File: src/rtl/ifetch_pkg.sv
// Purpose : shared types and constants for the instruction fetch stage.
// Latency : n/a (definitions only).
// Backpressure: n/a.
package ifetch_pkg;

  // FETCH: request outstanding at pc.
  // HOLD : word captured, waiting for the pipeline to accept it.
  // FLUSH: redirect pending behind an in-flight request.
  typedef enum logic [1:0] {
    FETCH = 2'd0,
    HOLD  = 2'd1,
    FLUSH = 2'd2
  } state_t;

  localparam logic [31:0] INSTR_NOP = 32'h0000_0000;
  localparam logic [31:0] PC_STEP   = 32'd4;

  // Instruction addresses are word aligned; the low two bits are dropped.
  function automatic logic [31:0] align_pc(input logic [31:0] addr);
    return addr & ~32'h0000_0003;
  endfunction

endpackage

File: src/rtl/instruction_fetch_stage_pc_register.sv
// Purpose : 32-bit program counter with synchronous reset, load enable and word alignment.
// Latency : q updates on the rising edge after load=1.
// Backpressure: none; holds its value while load=0.
// Ports   : clk, rst (sync, active-high), load, d (next pc), q (current pc).
module pc_register
  import ifetch_pkg::*;
#(
  parameter logic [31:0] RESET_PC = 32'h0000_0000
) (
  input  logic        clk,
  input  logic        rst,
  input  logic        load,
  input  logic [31:0] d,
  output logic [31:0] q
);

  always_ff @(posedge clk) begin
    if (rst) begin
      q <= align_pc(RESET_PC);
    end else if (load) begin
      q <= align_pc(d);
    end
  end

endmodule

File: src/rtl/instruction_fetch_stage.sv
// Purpose : IF stage; owns the PC, fetches from variable-latency imem, applies redirects and stalls.
// Latency : zero-wait memory gives one instruction per cycle; N wait cycles delay the strobe by N.
// Backpressure: PCWrite=0 parks a returned word in HOLD (no request issued) until the pipeline advances.
// Ports   : clk/rst; PCWrite, branchTaken, branchTarget from hazard unit/EX;
//           imemReq/imemAddr/imemReady/imemRdata to instruction memory;
//           instrOut/nextPC/IFIDControl to the IF/ID register.
module instruction_fetch_stage
  import ifetch_pkg::*;
#(
  parameter logic [31:0] RESET_PC = 32'h0000_0000
) (
  input  logic        clk,
  input  logic        rst,
  input  logic        PCWrite,
  input  logic        branchTaken,
  input  logic [31:0] branchTarget,
  output logic        imemReq,
  output logic [31:0] imemAddr,
  input  logic        imemReady,
  input  logic [31:0] imemRdata,
  output logic [31:0] instrOut,
  output logic [31:0] nextPC,
  output logic        IFIDControl
);

  state_t      state;
  state_t      state_nxt;
  logic [31:0] pc;
  logic [31:0] pc_d;
  logic        pc_load;
  logic [31:0] hold_instr;
  logic [31:0] redir_target;
  logic        hold_load;
  logic        redir_load;

  pc_register #(
    .RESET_PC (RESET_PC)
  ) u_pc (
    .clk  (clk),
    .rst  (rst),
    .load (pc_load),
    .d    (pc_d),
    .q    (pc)
  );

  // The request address is always the architectural pc; in FLUSH this is
  // deliberately the old pc so the outstanding request stays stable.
  assign imemAddr = pc;
  assign nextPC   = pc + PC_STEP;

  always_comb begin
    state_nxt   = state;
    pc_load     = 1'b0;
    pc_d        = pc + PC_STEP;
    hold_load   = 1'b0;
    redir_load  = 1'b0;
    imemReq     = 1'b0;
    IFIDControl = 1'b0;
    instrOut    = INSTR_NOP;

    case (state)
      FETCH: begin
        imemReq = 1'b1;
        if (imemReady) begin
          if (branchTaken) begin
            // Returned word belongs to the wrong path: drop it.
            pc_load = 1'b1;
            pc_d    = branchTarget;
          end else if (PCWrite) begin
            IFIDControl = 1'b1;
            instrOut    = imemRdata;
            pc_load     = 1'b1;
          end else begin
            hold_load = 1'b1;
            state_nxt = HOLD;
          end
        end else if (branchTaken) begin
          // Cannot abandon the in-flight request; remember where to go.
          redir_load = 1'b1;
          state_nxt  = FLUSH;
        end
      end

      HOLD: begin
        if (branchTaken) begin
          pc_load   = 1'b1;
          pc_d      = branchTarget;
          state_nxt = FETCH;
        end else if (PCWrite) begin
          IFIDControl = 1'b1;
          instrOut    = hold_instr;
          pc_load     = 1'b1;
          state_nxt   = FETCH;
        end
      end

      FLUSH: begin
        imemReq = 1'b1;
        if (branchTaken) begin
          redir_load = 1'b1;
        end
        if (imemReady) begin
          // A same-cycle redirect is newer than the stored one.
          pc_load   = 1'b1;
          pc_d      = branchTaken ? branchTarget : redir_target;
          state_nxt = FETCH;
        end
      end

      default: begin
        state_nxt = FETCH;
      end
    endcase

    if (rst) begin
      imemReq     = 1'b0;
      IFIDControl = 1'b0;
      instrOut    = INSTR_NOP;
    end
  end

  always_ff @(posedge clk) begin
    if (rst) begin
      state        <= FETCH;
      hold_instr   <= INSTR_NOP;
      redir_target <= 32'h0000_0000;
    end else begin
      state <= state_nxt;
      if (hold_load) begin
        hold_instr <= imemRdata;
      end
      if (redir_load) begin
        redir_target <= align_pc(branchTarget);
      end
    end
  end

endmodule

File: config.mk
export PLATFORM = ihp-sg13g2
export DESIGN_NAME = instruction_fetch_stage
export DESIGN_NICKNAME = d
export VERILOG_FILES = /design/src/rtl/ifetch_pkg.sv /design/src/rtl/instruction_fetch_stage_pc_register.sv /design/src/rtl/instruction_fetch_stage.sv
export SDC_FILE = /design/constraint.sdc
export NUM_CORES = 1
export LEC_CHECK = 0
export BUFFER_PORTS_ARGS = -buffer_cell sg13g2_buf_4
export CAP_MARGIN = 20
export CORE_MARGIN = 20
export CORE_UTILIZATION = 40
export CTS_CLUSTER_SIZE = 7
export DETAILED_ROUTE_END_ITERATION = 7
export SLEW_MARGIN = 20
export SYNTH_ARGS = -nofsm -noshare
export SYNTH_HDL_FRONTEND = slang
export SYNTH_SLANG_ARGS = --single-unit
export TNS_END_PERCENT = 30
File: constraint.sdc
create_clock -name clk -period 1.6 [get_ports clk]
set_input_delay 0.08 -clock clk [delete_from_list [all_inputs] [get_ports clk]]
set_output_delay 0.08 -clock clk [all_outputs]
set_load 0.01 [all_outputs]
File: ihp-sg13g2_excerpts/config.mk
# From ihp-sg13g2/config.mk (excerpt)
# The design's config.mk overrides what is set with ?=.
export DONT_USE_CELLS += \
sg13g2_lgcp_1 \
sg13g2_sighold \
sg13g2_slgcp_1 \
sg13g2_dfrbp_2
export IO_PLACER_V ?= Metal2
export IO_PLACER_H ?= Metal3
export MIN_ROUTING_LAYER    ?= Metal2
export MAX_ROUTING_LAYER    ?= Metal5
File: ihp-sg13g2_excerpts/tech.lef
# From ihp-sg13g2/lef/sg13g2_tech.lef (excerpt)
LAYER Metal1
  TYPE ROUTING ;
  DIRECTION HORIZONTAL ;
  PITCH 0.42 ;
  WIDTH 0.16 ;
END Metal1
LAYER Metal2
  TYPE ROUTING ;
  DIRECTION VERTICAL ;
  PITCH 0.48 ;
  WIDTH 0.20 ;
END Metal2
LAYER Metal3
  TYPE ROUTING ;
  DIRECTION HORIZONTAL ;
  PITCH 0.42 ;
  WIDTH 0.20 ;
END Metal3
LAYER Metal4
  TYPE ROUTING ;
  DIRECTION VERTICAL ;
  PITCH 0.48 ;
  WIDTH 0.20 ;
END Metal4
LAYER Metal5
  TYPE ROUTING ;
  DIRECTION HORIZONTAL ;
  PITCH 0.42 ;
  WIDTH 0.20 ;
END Metal5
# From ihp-sg13g2/lef/sg13g2_stdcell.lef (excerpt)
SITE CoreSite
  CLASS CORE ;
  SIZE 0.48 BY 3.78 ;
END CoreSite
File: ihp-sg13g2_excerpts/setRC.tcl
# From ihp-sg13g2/setRC.tcl (excerpt)
# kohm/um and pF/um, for estimates until the routed wires are extracted.
set_layer_rc -layer Metal2 -resistance 2.53519E-03 -capacitance 1.69121E-04
set_layer_rc -layer Metal3 -resistance 1.54329E-03 -capacitance 1.82832E-04
set_layer_rc -layer Metal4 -resistance 6.31424E-04 -capacitance 1.66454E-04
set_layer_rc -layer Metal5 -resistance 6.84051E-04 -capacitance 8.57431E-05
set_wire_rc -signal -resistance 2.07259E-03 -capacitance 1.73072E-04
set_wire_rc -clock -resistance 2.48603E-03 -capacitance 1.44812E-04
File: ihp-sg13g2_excerpts/cells.lib
/* Excerpt of the cell library that the flow read, with its values unchanged. Cells: for some kinds
   of gate, the type with the most total area after synthesis (run 1). Some cells of the worst setup
   path after layout (run 1) are included. Delay tables are given for some arcs of that path, cut to
   the rows and columns near its slews and loads. Of an arc's conditions, only those that set its
   delay on the path are kept. Other cells, attributes and tables are omitted. */
/* ihp-sg13g2/lib/sg13g2_stdcell_typ_1p20V_25C.lib */
library (sg13g2_stdcell_typ_1p20V_25C) {
  delay_model : table_lookup;
  capacitive_load_unit (1,pf);
  leakage_power_unit : "1pW";
  time_unit : "1ns";
  voltage_unit : "1V";
  nom_temperature : 25;
  nom_voltage : 1.2;
  operating_conditions (sg13g2_stdcell_typ_1p20V_25C) {
    process : 1;
    temperature : 25;
    voltage : 1.2;
  }
  lu_table_template (TIMING_DELAY_7x7ds1) {
    variable_1 : input_net_transition;
    variable_2 : total_output_net_capacitance;
  }
  cell (sg13g2_a21oi_1) {
    area : 9.072;
    cell_leakage_power : 114.477;
    pin (Y) {
      direction : "output";
      function : "!((A1*A2)+B1)";
    }
    pin (A1) {
      direction : "input";
      capacitance : 0.00301392;
    }
    pin (A2) {
      direction : "input";
      capacitance : 0.00304949;
    }
    pin (B1) {
      direction : "input";
      capacitance : 0.00287829;
    }
  }
  cell (sg13g2_and4_1) {
    area : 14.5152;
    pin (X) {
      direction : "output";
      function : "(A*B*C*D)";
      timing () {
        related_pin : "D";
        timing_sense : positive_unate;
        timing_type : combinational;
        cell_rise (TIMING_DELAY_7x7ds1) {
          index_1 ("0.0186, 0.0966");
          index_2 ("0.001, 0.0234, 0.039");
          values ( \
            "0.139669, 0.222515, 0.268042", \
            "0.167619, 0.250848, 0.296248" \
          );
        }
      }
    }
    pin (A) {
      direction : "input";
      capacitance : 0.00236977;
    }
    pin (B) {
      direction : "input";
      capacitance : 0.00249579;
    }
    pin (C) {
      direction : "input";
      capacitance : 0.00249119;
    }
    pin (D) {
      direction : "input";
      capacitance : 0.00249915;
    }
  }
  cell (sg13g2_buf_1) {
    area : 7.2576;
    pin (X) {
      direction : "output";
      function : "A";
      timing () {
        related_pin : "A";
        timing_sense : positive_unate;
        timing_type : combinational;
        cell_fall (TIMING_DELAY_7x7ds1) {
          index_1 ("0.0186, 0.0966");
          index_2 ("0.001, 0.0234");
          values ( \
            "0.0526983, 0.107891", \
            "0.0854813, 0.142136" \
          );
        }
      }
    }
    pin (A) {
      direction : "input";
      capacitance : 0.00226339;
    }
  }
  cell (sg13g2_buf_4) {
    area : 14.5152;
    pin (X) {
      direction : "output";
      function : "A";
      timing () {
        related_pin : "A";
        timing_sense : positive_unate;
        timing_type : combinational;
        cell_fall (TIMING_DELAY_7x7ds1) {
          index_1 ("0.0966, 0.174");
          index_2 ("0.001, 0.0936");
          values ( \
            "0.0998451, 0.165055", \
            "0.124525, 0.191821" \
          );
        }
      }
    }
    pin (A) {
      direction : "input";
      capacitance : 0.00370215;
    }
  }
  cell (sg13g2_dfrbpq_1) {
    area : 48.9888;
    cell_leakage_power : 510.516;
    pin (Q) {
      direction : "output";
      function : "IQ";
      timing () {
        related_pin : "CLK";
        timing_sense : non_unate;
        timing_type : rising_edge;
        cell_rise (TIMING_DELAY_7x7ds1) {
          index_1 ("0.0186, 0.0966");
          index_2 ("0.001, 0.0234");
          values ( \
            "0.156312, 0.221556", \
            "0.193883, 0.259702" \
          );
        }
      }
    }
    pin (CLK) {
      direction : "input";
      capacitance : 0.00276968;
    }
    pin (D) {
      direction : "input";
      capacitance : 0.00141962;
    }
    pin (RESET_B) {
      direction : "input";
      capacitance : 0.00508666;
    }
    ff (IQ,IQN) {
      clear : "RESET_B'";
      clocked_on : "CLK";
      next_state : "D";
    }
  }
  cell (sg13g2_nand2_1) {
    area : 7.2576;
    cell_leakage_power : 81.2456;
    pin (Y) {
      direction : "output";
      function : "!(A*B)";
    }
    pin (A) {
      direction : "input";
      capacitance : 0.00288593;
    }
    pin (B) {
      direction : "input";
      capacitance : 0.00297812;
    }
  }
  cell (sg13g2_nand4_1) {
    area : 10.8864;
    pin (Y) {
      direction : "output";
      function : "!(A*B*C*D)";
      timing () {
        related_pin : "A";
        timing_sense : negative_unate;
        timing_type : combinational;
        cell_fall (TIMING_DELAY_7x7ds1) {
          index_1 ("0.0186, 0.0966");
          index_2 ("0.001, 0.0234, 0.039");
          values ( \
            "0.0571422, 0.23621, 0.358715", \
            "0.0832838, 0.269501, 0.392465" \
          );
        }
      }
    }
    pin (A) {
      direction : "input";
      capacitance : 0.00287103;
    }
    pin (B) {
      direction : "input";
      capacitance : 0.00301034;
    }
    pin (C) {
      direction : "input";
      capacitance : 0.00302907;
    }
    pin (D) {
      direction : "input";
      capacitance : 0.00299934;
    }
  }
  cell (sg13g2_nor2_1) {
    area : 7.2576;
    cell_leakage_power : 82.9235;
    pin (Y) {
      direction : "output";
      function : "!(A+B)";
    }
    pin (A) {
      direction : "input";
      capacitance : 0.00304068;
    }
    pin (B) {
      direction : "input";
      capacitance : 0.00291906;
    }
  }
  cell (sg13g2_nor4_2) {
    area : 21.7728;
    pin (Y) {
      direction : "output";
      function : "!(A+B+C+D)";
      timing () {
        related_pin : "D";
        timing_sense : negative_unate;
        timing_type : combinational;
        cell_rise (TIMING_DELAY_7x7ds1) {
          index_1 ("0.0186, 0.0966, 0.174");
          index_2 ("0.001, 0.0468");
          values ( \
            "0.0622659, 0.339914", \
            "0.0865372, 0.365531", \
            "0.10441, 0.392836" \
          );
        }
      }
    }
    pin (A) {
      direction : "input";
      capacitance : 0.00575888;
    }
    pin (B) {
      direction : "input";
      capacitance : 0.00571716;
    }
    pin (C) {
      direction : "input";
      capacitance : 0.00567206;
    }
    pin (D) {
      direction : "input";
      capacitance : 0.00553397;
    }
  }
  cell (sg13g2_xor2_1) {
    area : 14.5152;
    pin (X) {
      direction : "output";
      function : "(A^B)";
      timing () {
        related_pin : "B";
        timing_sense : positive_unate;
        timing_type : combinational;
        when : "!A";
        cell_rise (TIMING_DELAY_7x7ds1) {
          index_1 ("0.0966, 0.174, 0.3294");
          index_2 ("0.001, 0.0234, 0.039");
          values ( \
            "0.106176, 0.236836, 0.326459", \
            "0.127468, 0.258204, 0.347816", \
            "0.158904, 0.289961, 0.379787" \
          );
        }
      }
    }
    pin (A) {
      direction : "input";
      capacitance : 0.00574527;
    }
    pin (B) {
      direction : "input";
      capacitance : 0.00513561;
    }
  }
}
# [Yosys cells after proc, flatten, opt, wreduce, memory -nomap -nowiden]
# Index checks and enable logic that the tools add are counted.
[totals] regBits=94 in_bits=69
[classes] n_addsub=1 n_eq_ne=7 muxes=38 n_reduce_logical=3
[op_table] op="$mux W32" n=10
[op_table] op="$pmux W32 S3" n=1
[op_table] op="$pmux W32 S2" n=1
[op_table] op="$add A32 B3 Y32 const B" n=1
[op_table] op="$mux W1" n=15
[op_table] op="$mux W2" n=7
[op_table] op="$ne A3 B3 Y1 const B" n=4
[op_table] op="$pmux W2 S3" n=1
[op_table] op="$reduce_and A5 Y1" n=1
[op_table] op="$pmux W1 S2" n=2
[op_table] op="$pmux W1 S3" n=1
[op_table] op="$eq A2 B1 Y1 const B" n=1
[op_table] op="$eq A2 B2 Y1 const B" n=1
[op_table] op="$logic_not A2 Y1" n=1
[op_table] op="$ne A2 B2 Y1 const B" n=1
[op_table] op="$reduce_or A2 Y1" n=1

# [Depth between registers and ports, before layout]
# Gate-level depths: netlist (run 1).
[depth] word_depth=5 mapped_depth=10 ltp_nobuf=6

# [Cells and area by module]
# Synthesis (run 1) repeated with hierarchy kept, for this count alone.
[unflattened] cells_unflattened=730 area_unflattened_um2=10550.3
[modules_own_cells] module="instruction_fetch_stage" n_inst=1 cells_each=596 area_each_um2=7846.9 seq_area_each_um2=3135.3
[modules_own_cells] module="pc_register" n_inst=1 cells_each=134 area_each_um2=2703.5 seq_area_each_um2=1469.7

# [Least setup slack after synthesis (run 1)]
# No wires, ideal clock.
[synth_timing] path_kind="register -> register" startpoint="register u_pc.q[2]" endpoint="register u_pc.q[29]" t_arrival_ps=1288 path_slack_ps=192 stages_incl_launch_ff=10 n_path_buf=3 cell_sequence="dfrbpq_1 -> buf_16 -> and4_1 -> buf_8 -> nand4_1 -> buf_4 -> nor4_2 -> nand4_1 -> a21o_1 -> a21oi_2"
[synth_between] elab_chain_len=4 word_cells_on_any_way=5 classes_between="1 x add/sub; 4 x mux"
[synth_lines] element="start: declaration" line="instruction_fetch_stage_pc_register.sv:14" source="output logic [31:0] q"
[synth_lines] element="start signal: assignment" line="instruction_fetch_stage_pc_register.sv:19" source="q <= align_pc(RESET_PC);"
[synth_lines] element="start signal: assignment" line="instruction_fetch_stage_pc_register.sv:21" source="q <= align_pc(d);"
[synth_lines] element="$add A32 B3 Y32 *" line="instruction_fetch_stage.sv:54" source="pc_d = pc + PC_STEP;"
[synth_lines] element="$mux W32" line="instruction_fetch_stage.sv:65, instruction_fetch_stage.sv:85"
[synth_lines] element="$mux W32" line="instruction_fetch_stage.sv:64" source="if (imemReady) begin"
[synth_lines] element="$pmux W32 S3 *" line="instruction_fetch_stage.sv:61" source="case (state)"
# Every way passes the cells marked *; elsewhere a longest branch is shown, timed or not.
# A chain may end at the register's enable or synchronous reset.

# [Worst setup path after layout (run 1)]
[layout_timing] startpoint="register u_pc.q[2]" endpoint="output port nextPC[24]"
[layout_between] elab_chain_len=1
[layout_lines] element="$add A32 B3 Y32" line="instruction_fetch_stage.sv:49" source="assign nextPC = pc + PC_STEP;"
[layout_lines] element="end: declaration" line="instruction_fetch_stage.sv:22" source="output logic [31:0] nextPC,"
# No other way between the ends.

# [The excerpt's cells in the synthesized netlist (run 1)]
[synth_cell_usage] cell="dfrbpq_1" n=94 total_area_um2=4604.9
[synth_cell_usage] cell="nand2_1" n=153 total_area_um2=1110.4
[synth_cell_usage] cell="a21oi_1" n=86 total_area_um2=780.2
[synth_cell_usage] cell="nor2_1" n=65 total_area_um2=471.7
[synth_cell_usage] cell="buf_1" n=54 total_area_um2=391.9
[synth_cell_usage] cell="xor2_1" n=10 total_area_um2=145.2
[synth_cell_usage] cell="nand4_1" n=8 total_area_um2=87.1
[synth_cell_usage] cell="buf_4" n=5 total_area_um2=72.6
[synth_cell_usage] cell="and4_1" n=3 total_area_um2=43.5
[synth_cell_usage] cell="nor4_2" n=1 total_area_um2=21.8
[synth_cell_usage] cell="other types (25)" n=302 total_area_um2=3332.3
[synth_cell_usage] cell="all cells" n=781 total_area_um2=11061.7

# [Cell delays on the worst setup path of the routed design (run 1)]
# Loads are pin plus wire capacitance. Wire resistance can move a delay away from a plain table lookup.
[layout_path_start] path_kind="register -> output" launch_clk_at_ns=0.2975
[layout_path_arcs] cell="dfrbpq_1" arc="CLK -> Q" edge_in_out="rise -> rise" wire_delay_in_ns=0.0000 input_transition_ns=0.0283 fanout=2 load_pF=0.0094 arc_delay_ns=0.1855
[layout_path_arcs] cell="and4_1" arc="D -> X" edge_in_out="rise -> rise" wire_delay_in_ns=0.0001 input_transition_ns=0.0478 fanout=2 load_pF=0.0128 arc_delay_ns=0.1938
[layout_path_arcs] cell="nand4_1" arc="A -> Y" edge_in_out="rise -> fall" wire_delay_in_ns=0.0002 input_transition_ns=0.0747 fanout=2 load_pF=0.0110 arc_delay_ns=0.1582
[layout_path_arcs] cell="buf_4" arc="A -> X" edge_in_out="fall -> fall" wire_delay_in_ns=0.0000 input_transition_ns=0.1598 fanout=8 load_pF=0.0490 arc_delay_ns=0.1541
[layout_path_arcs] cell="buf_1" arc="A -> X" edge_in_out="fall -> fall" wire_delay_in_ns=0.0012 input_transition_ns=0.0547 fanout=1 load_pF=0.0063 arc_delay_ns=0.0811
[layout_path_arcs] cell="nor4_2" arc="D -> Y" edge_in_out="fall -> rise" wire_delay_in_ns=0.0001 input_transition_ns=0.0298 fanout=3 load_pF=0.0164 arc_delay_ns=0.1591
[layout_path_arcs] cell="xor2_1" arc="B -> X" edge_in_out="rise -> rise" wire_delay_in_ns=0.0002 input_transition_ns=0.1966 fanout=1 load_pF=0.0062 arc_delay_ns=0.1623
[layout_path_arcs] cell="buf_4" arc="A -> X" edge_in_out="rise -> rise" wire_delay_in_ns=0.0000 input_transition_ns=0.0840 fanout=1 load_pF=0.0125 arc_delay_ns=0.1153
[layout_capture] t_arrival_ns=1.5089 required_ns=1.5200 path_slack_ns=0.0111

==> reports/summary.txt, run 1 <==
hold worst-path end -> state[1]
Routed Antenna Nets -> 0
Mapped Area -> 11,060 um2
TNS Setup -> 0 ps
initial core utilization -> 0.4099
pre-CTS setup slack -> 99.51 ps
pins over their slew limit -> 0
DRC Markers -> 0
worst reg2reg endpoint -> u_pc.q[20]
Metal2 Resource Use GR -> 0.2186
Via density -> 5.662
largest net degree at the start of global routing -> 17
first-pass GRT wire length -> 44,680 um
CTS root buf -> buf_8
gr busiest metal -> Metal2
fin crit period -> 1589 ps
worst hold path class -> input port to register
worst slew pin tran -> 338.7 ps
clk buf depth -> 2
multi-input combinational cell area -> 5440 um2
register area -> 4616 um2
initial antenna violation count -> 0
Setup Viol. Count Final -> 0
Avg WL per Cell -> 24.63 um
maximum vdd drop -> 11.55 mV
fill cell count -> 1,485
Core Region -> 26,990 um2
crit path DAT -> 1510 ps
Core Util, Final -> 0.5987
DP Wirelength -> 22,560 um
Clock Sinks -> 94
maximum fanout along the worst path -> 8
Final WS setup -> 11.07 ps
Setup CP Type -> register to primary output
Clock transition at path regs -> 30 ps
ant diodes -> 0
R2R depth -> 11
GR Layer Usage Metal4 -> 0
dpl cell area -> 14,080 um2
final instance area -> 16,160 um2
share of layout cells above drive strength 1 -> 0.1973
GR Overflow Total -> 0
drt initial violations -> 397
Mapped Avg Cell Area -> 14.17 um2
Non-Filler Instances -> 1,176
Initial DRT Pass Iterations -> 4
Worst Hold Slack -> 34.89 ps
RSZ-0062 raised after global routing -> true
sequential area share after synthesis -> 0.4163
number of max-fanout violations in the final report -> 1
Yosys warning count -> 1
WL final -> 28,970 um
#FFs+latches synth -> 94
R2R Path Start -> u_pc.q[2]
Critical Path RT -> 1520 ps
P per Cell Area -> 398.6 nW/um2
P&R area growth vs syn -> 46.08%
placed cell count -> 1,073
clock skew -> 2.142 ps
tap cell count -> 0
CTS tree -> done
layout net count -> 1,245
vias in the first global route -> 6,858
Worst-Skew Late Latency -> 300 ps
Site Rows -> 43
total number of vias -> 6,658
total power -> 6.443 mW
Startpoint Class -> register
cells after synthesis -> 781
Tcrit/Tclk final -> 0.9931
Num CTS Buffers -> 17
failing checks -> max-fanout violations
relative slew slack -> 0.8649
Die Y -> 206.3 um
Max Cap Viol -> 0
Final Hold Fails -> 0
worst hold stages -> 3
status -> finished, violations left
GRT Total Usage -> 0.09068
die width -> 206.3 um
Fmax -> 0.6294 GHz
CP Capture Type -> primary output
die area -> 42,570 um2
# port buffers -> 160
Pleak -> 787.6 nW
htree depth -> 4
FF-to-FF setup slack -> 90 ps
Distinct cells, synth -> 35
GR Util Metal3 -> 0.1513
gpl congestion -> 0.5649
IO Count -> 167
worst hold start -> imemReady
==> worst max path at each step <==
stage / to / slack, ps / startpoint
final: nextPC[24] / 10 / u_pc.q[2]
after global routing: nextPC[31] / -110 / u_pc.q[20]
after CTS: nextPC[31] / -20 / u_pc.q[10]
after detailed placement: u_pc.q[24] / 100 / u_pc.q[9]
after global placement: u_pc.q[24] / 140 / u_pc.q[9]
after floorplan: u_pc.q[29] / 190 / u_pc.q[2]
==> worst max-delay path, stage by stage, from the launching register on <==
cell and delay (ps):
dfrbpq_1 190, and4_1 190, nand4_1 160, buf_4 150, buf_1 80, nor4_2 160
xor2_1 160, buf_4 120
==> final cells by class <==
type | count | share of cell area
tie cells | 98 | 0.04401
repair buffers | 361 | 0.2756
flip-flops and latches | 94 | 0.2856
clock buffers | 17 | 0.04636
clock inverters | 2 | 0.0006736
multi-input cells | 571 | 0.3366
inverters | 33 | 0.01123
==> cells by family after synthesis <==
kind of cell / count (synthesis) / share of synthesized area
buffers and inverters: 114 / 0.09661
flip-flops: 94 / 0.4163
AND/OR/NAND/NOR: 309 / 0.2290
AO/OA/AOI/OAI: 228 / 0.2105
XOR/XNOR: 29 / 0.03805
other: 2 / 0.001312
multiplexers: 5 / 0.008201
==> power by group <==
| group | switching (mW) | internal [mW] |
|---|---|---|
| sequential | 0.0455 | 3.32 |
| clock | 0.715 | 1.50 |
| combinational | 0.438 | 0.423 |
| total | 1.20 | 5.24 |
==> routing by layer <==
| layer | wire (um) | vias to the layer above |
|---|---|---|
| Metal2 | 14940 | 3057 |
| Metal4 | 679 | 4 |
| Metal1 | - | 3462 |
| Metal5 | 35 | - |
| Metal3 | 13310 | 135 |
==> state kept, by name, summed over array words and instances, names as in the netlist <==
signal        cells
u_pc.q           30
hold_instr       32
redir_target     30
state             2
==> repair_timing <==
action / in CTS / in global routing
hold buffers: 63 / 0
setup buffers: 12 / 9
setup endpoints to repair: 38 / 54
hold endpoints to repair: 63 / 0
gates resized for setup: 21 / 20
pin swaps: 10 / 13
==> cells in the final DEF (no fill, tap or decap), drive strengths merged, types with 8 or more instances in the layout <==
master,count
a21o,9
a21oi,88
a221oi,18
a22oi,67
buf,315
dfrbpq,94
dlygate4sd3,63
inv,35
nand2,153
nand2b,8
nand3,11
nand4,8
nor2,66
nor3,27
o21ai,46
or3,8
tiehi,94
xnor2,19
xor2,10
==> Yosys cell counts (all sizes together) <==
cell / instances / area [um2]
nand2: 153 / 1110
dfrbpq: 94 / 4605
a21oi: 88 / 809.2
buf: 81 / 889.1
a22oi: 67 / 726.9
nor2: 66 / 482.6
o21ai: 46 / 417.3
inv: 33 / 179.6
nor3: 27 / 244.9
xnor2: 19 / 275.8
a221oi: 18 / 261.3
nand3: 11 / 99.79
xor2: 10 / 145.2
a21o: 9 / 114.3
nand2b: 8 / 72.58
nand4: 8 / 87.09
or3: 8 / 101.6
nor4: 7 / 87.09
and2: 6 / 54.43
and3: 5 / 63.50
mux2: 5 / 90.72
and4: 4 / 59.88
nand3b: 4 / 50.80
nor2b: 1 / 9.072
or2: 1 / 9.072
tiehi: 1 / 7.258
tielo: 1 / 7.258
Power figures use the tool's default switching activity.
==> run 2: changes to the inputs <==
CORE_UTILIZATION = 55   (was 40)
PLACE_DENSITY = 0.82   (was unset)
==> run 2 against run 1 <==
  * The flow still finishes with violations (max-fanout violations)
  * Clock power about the same
  * Global-route usage rose by 3.5 points
  * Register-to-register slack better by 30 ps
  * Highest routed layer unchanged
==> reports/summary.txt, run 2 (synthesized netlist as in run 1, its figures left out) <==
total power -> 6.461 mW
Clock Sinks -> 94
pre-CTS setup slack -> -15.10 ps
dpl cell area -> 14,000 um2
htree depth -> 4
Pleak -> 353.1 nW
final instance area -> 16,090 um2
initial antenna violation count -> 0
Top Registers -> hold_instr x32, redir_target x30, u_pc.q x30
Setup CP Type -> register to primary output
hold worst-path end -> hold_instr[30]
crit path DAT -> 1520 ps
FF-to-FF setup slack -> 120 ps
Reg with most FFs -> hold_instr
maximum vdd drop -> 7.844 mV
CTS tree -> done
first-pass GRT wire length -> 48,530 um
failing checks -> max-fanout violations
Die Y -> 181.8 um
Via density -> 6.240
Metal3 WL -> 12,940 um
worst slew pin tran -> 396.8 ps
relative slew slack -> 0.8418
gpl congestion -> 0.5641
pins over their slew limit -> 0
CTS root buf -> buf_8
largest net degree at the start of global routing -> 17
R2R depth -> 9
Worst-Skew Late Latency -> 300 ps
fill cell count -> 670
WL Metal4 -> 2581 um
# port buffers -> 160
GR Overflow Total -> 0
status -> finished, violations left
drt initial violations -> 635
Startpoint Class -> register
P per Cell Area -> 401.6 nW/um2
DRC Markers -> 0
die area -> 33,060 um2
fin crit period -> 1597 ps
Avg WL per Cell -> 27.10 um
Critical Path RT -> 1520 ps
Core Region -> 19,270 um2
Core Util, Final -> 0.8348
layout net count -> 1,235
vias in the first global route -> 6,921
maximum fanout along the worst path -> 3
Clock transition at path regs -> 30 ps
Num CTS Buffers -> 17
Fmax -> 0.6261 GHz
WL final -> 31,600 um
ant diodes -> 0
worst reg2reg endpoint -> u_pc.q[29]
tap cell count -> 0
Setup Viol. Count Final -> 0
Initial DRT Pass Iterations -> 5
Final WS setup -> 2.873 ps
number of max-fanout violations in the final report -> 1
initial core utilization -> 0.5742
IO Count -> 167
Non-Filler Instances -> 1,166
Final Hold Fails -> 0
Max Cap Viol -> 0
Routed Antenna Nets -> 0
RSZ-0062 raised after global routing -> true
CP Capture Type -> primary output
Site Rows -> 36
worst hold start -> rst
total number of vias -> 7,276
placed cell count -> 1,063
Tcrit/Tclk final -> 0.9982
share of layout cells above drive strength 1 -> 0.1904
clock skew -> 3.573 ps
worst hold path class -> input port to register
DP Wirelength -> 22,770 um
P&R area growth vs syn -> 45.39%
R2R Path Start -> u_pc.q[15]
most frequent cells in the layout -> 167 x buf_4, 153 x nand2_1, 107 x buf_1, 94 x tiehi
routed length on Metal2 -> 15,950 um
die width -> 181.8 um
clk buf depth -> 2
max reg flops -> 32
most common cell after layout, fill and taps aside -> buf_4
worst hold stages -> 3
GRT Total Usage -> 0.1261
## run 2: per-stage QoR
step                TNS [ps]  hold WS, ps
floorplan                  0        140.7
finish                     0        32.26
global route          -914.6        18.85
detailed placement    -16.34        240.4
CTS                        0        14.76
global placement           0        233.2
## run 2: layout make-up
| class | instances | area, um2 | area share |
|---|---|---|---|
| multi-input combinational | 571 | 5445 | 0.3385 |
| sequential | 94 | 4619 | 0.2872 |
| clock buffer | 17 | 749.3 | 0.04658 |
| timing repair buffer | 351 | 4371 | 0.2717 |
| clock inverter | 2 | 10.89 | 0.0006767 |
| tie | 98 | 711.2 | 0.04421 |
| inverter | 33 | 179.6 | 0.01117 |
## run 2: worst max-delay path by stage
stage / slack (ps) / end / from
after floorplan: 190 / u_pc.q[29] / u_pc.q[2]
after global placement: 60 / u_pc.q[23] / u_pc.q[8]
after detailed placement: -20 / u_pc.q[23] / u_pc.q[13]
after CTS: 1 / instrOut[18] / state[1]
after global routing: -110 / nextPC[30] / u_pc.q[13]
final: 3 / nextPC[31] / u_pc.q[15]
## run 2: layer usage
layer / share of wire / vias up / track usage
Metal3: 0.41 / 437 / 0.1795
Metal4: 0.082 / 20 / 0.007974
Metal2: 0.50 / 3377 / 0.3365
Metal5: 0.0043 / - / 0
Metal1: - / 3442 / -
## run 2: worst max-delay path, cell delays in order (launching register included)
cell and delay [ps]:
dfrbpq_2 180, and3_1 170, nand4_1 200, nor4_2 160, buf_2 130, nand3_1 130
xnor2_1 120, buf_4 130
## run 2: what timing repair did
item / 4_1_cts / 5_1_grt
setup buffers: 14 / 7
pin swaps: 11 / 10
setup endpoints to repair: 41 / 47
hold buffers: 63 / 0
endpoints found under the hold margin: 63 / 0
resized for setup: 22 / 14
## run 2: power by group
group | internal, mW | total [mW] | switching (mW)
Combinational | 0.419 | 0.879 | 0.460
Clock | 1.50 | 2.21 | 0.708
Sequential | 3.32 | 3.37 | 0.0525
Total | 5.24 | 6.46 | 1.22
==> run 3: changes to the inputs <==
ABC_AREA = 1   (was unset)
BUFFER_PORTS_ARGS = unset   (was -buffer_cell sg13g2_buf_4)
DONT_BUFFER_PORTS = 1   (was unset)
PLACE_DENSITY = 0.73   (was 0.82)
==> run 3 against run 2 <==
  * The run ends with negative hold slack, max-fanout violations, negative setup slack unresolved
  * Flip-flop and latch count unchanged
  * Largest cell class is now registers
  * Largest power group unchanged
  * Maximum frequency down 33%
  * Utilization is 10 points lower
  * First-iteration DRC count fell by 48%
  * Hold slack got worse by 38 ps
  * Synthesized cell count is 6.4% lower
==> reports/summary.txt, run 3 <==
status -> finished, violations left
failing checks -> negative hold slack, max-fanout violations, negative setup slack
Mapped Avg Cell Area -> 13.95 um2
DP Wirelength -> 18,770 um
Pleak -> 378.0 nW
Num CTS Buffers -> 17
Routed Antenna Nets -> 0
Site Rows -> 35
Mapped Area -> 10,200 um2
worst reg2reg endpoint -> u_pc.q[24]
worst hold stages -> 2
max reg flops -> 32
initial antenna violation count -> 0
crit path DAT -> 2300 ps
fin crit period -> 2383 ps
GR Layer Usage Metal4 -> 0.001174
GR Util Metal3 -> 0.1660
fill cell count -> 840
drt initial violations -> 332
pins over their slew limit -> 0
multi-input combinational cell area -> 4514 um2
CTS root buf -> buf_4
largest net degree at the start of global routing -> 39
top-count cell post-synth -> inv_1
WL final -> 26,820 um
most frequent cells in the layout -> 131 x buf_1, 115 x inv_1, 104 x a21oi_1, 97 x o21ai_1, 94 x tiehi
CTS tree -> done
gpl congestion -> 0.5591
R2R depth -> 17
Distinct cells, synth -> 28
top-area cell type share of the netlist area -> 0.4517
number of max-fanout violations in the final report -> 1
final instance area -> 13,180 um2
R2R Path Start -> u_pc.q[2]
Initial DRT Pass Iterations -> 5
# port buffers -> 0
Avg WL per Cell -> 26.53 um
hold worst-path end -> u_pc.q[12]
register area -> 4610 um2
Core Region -> 17,970 um2
most common cell after layout, fill and taps aside -> buf_1
Metal2 Resource Use GR -> 0.3095
Clock Sinks -> 94
tap cell count -> 0
GRT Total Usage -> 0.1148
worst hold start -> branchTaken
IO Count -> 167
GR Overflow Total -> 0
total power -> 5.762 mW
FF-to-FF setup slack -> -650 ps
Final WS setup -> -783.3 ps
P per Cell Area -> 437.2 nW/um2
Die Y -> 176.2 um
DRC Markers -> 0
#FFs+latches synth -> 94
dpl cell area -> 11,310 um2
relative slew slack -> 0.8671
Startpoint Class -> register
Worst Hold Slack -> -6.163 ps
maximum vdd drop -> 7.151 mV
clock skew -> 4.184 ps
worst slew pin tran -> 333.1 ps
gr busiest metal -> Metal2
Clock transition at path regs -> 40 ps
worst hold path class -> input port to register
Max Cap Viol -> 0
Setup Viol. Count Final -> 36
Yosys warning count -> 1
Reg with most FFs -> hold_instr
most frequent cells after synthesis -> 113 x inv_1, 107 x a21oi_1, 97 x o21ai_1
htree depth -> 4
RSZ-0062 raised after global routing -> true
die width -> 176.2 um
share of layout cells above drive strength 1 -> 0.06825
top post-synthesis cells by area -> dfrbpq_1 45%, a21oi_1 9.5%, o21ai_1 8.6%, inv_1 6.0%, a221oi_1 5.6%
P&R area growth vs syn -> 29.25%
ant diodes -> 0
Setup CP Type -> register to primary output
clk buf depth -> 2
vias in the first global route -> 5,989
Critical Path RT -> 1520 ps
Synth Flop Type -> dfrbpq_1
leading area contributor after synthesis -> dfrbpq_1
Top Registers -> hold_instr x32, redir_target x30, u_pc.q x30
Tcrit/Tclk final -> 1.490
maximum fanout along the worst path -> 5
Final Hold Fails -> 3
cells after synthesis -> 731
sequential area share after synthesis -> 0.4517
initial core utilization -> 0.5674
Worst-Skew Late Latency -> 330 ps
first-pass GRT wire length -> 41,060 um
layout net count -> 1,067
die area -> 31,030 um2
Via density -> 6.147
CP Capture Type -> primary output
Fmax -> 0.4196 GHz
total number of vias -> 6,215
[run 3: cell families after synthesis]
logic type,after synthesis,synth area share
buf+inv,173,0.1109
other cells,2,0.001424
simple gates,160,0.1287
flops,94,0.4517
xor+xnor,19,0.02705
compound gates,283,0.2803
[run 3: critical path, cell delays in order, from the launching register on]
cell and delay (ps):
dfrbpq_2 180, nand3_1 110, nor3_2 130, buf_1 100, nand4_1 140, nor3_2 130, nand4_1 200, nor3_2 120
nand4_1 160, buf_2 130, nor3_2 170, buf_1 130, nand2_2 50, xnor2_1 120, buf_2 110
[run 3: how the worst max path moves through the flow]
stage          startpoint         end  slack [ps]  cells past startpoint
2_1_floorplan   u_pc.q[3]  u_pc.q[28]        -620                     12
3_3_place_gp    u_pc.q[4]  u_pc.q[26]        -310                     14
3_5_place_dp    u_pc.q[4]  u_pc.q[28]        -420                     13
4_1_cts         u_pc.q[4]  nextPC[28]        -710                     13
5_1_grt         u_pc.q[2]  nextPC[28]        -990                     14
6_report        u_pc.q[2]  nextPC[28]        -780                     14
[run 3: layer usage]
metal	vias to the layer above	wire [um]
Metal1	3011	-
Metal2	2898	13850
Metal3	304	11150
Metal4	2	1811
Metal5	-	9
[run 3: stage by stage]
step / hold slack (ps) / util / instances / worst slack (ps) / TNS (ps)
global placement: 157.7 / 0.6291 / 889 / -306.7 / -5485
detailed placement: 156.6 / 0.6291 / 889 / -424.5 / -8658
finish: -6.163 / 0.7334 / 1011 / -783.3 / -17560
CTS: 5.918 / 0.7322 / 1015 / -711.6 / -18640
floorplan: 179.5 / - / 827 / -619.9 / -10540
global route: 7.809 / 0.7334 / 1011 / -993.8 / -24650
[run 3: what timing repair did]
action                     CTS  global route
pin swaps                    6             4
hold buffers                70             0
setup buffers               25             7
hold endpoints to repair    90             0
gates resized for setup     15            19
setup endpoints to repair   35            67
[run 3: layout make-up]
type | instances | share of cell area
clock buffers | 30 | 0.03689
clock inverters | 2 | 0.0008260
inverters | 113 | 0.04667
multi-input cells | 462 | 0.3425
flip-flops and latches | 94 | 0.3498
tie cells | 98 | 0.05396
repair buffers | 212 | 0.1693
[run 3: report_power, final]
group / internal (mW) / total [mW] / switching, mW
combinational: 0.325 / 0.804 / 0.479
clock: 0.849 / 1.47 / 0.623
sequential: 3.40 / 3.49 / 0.0885
total: 4.57 / 5.76 / 1.19
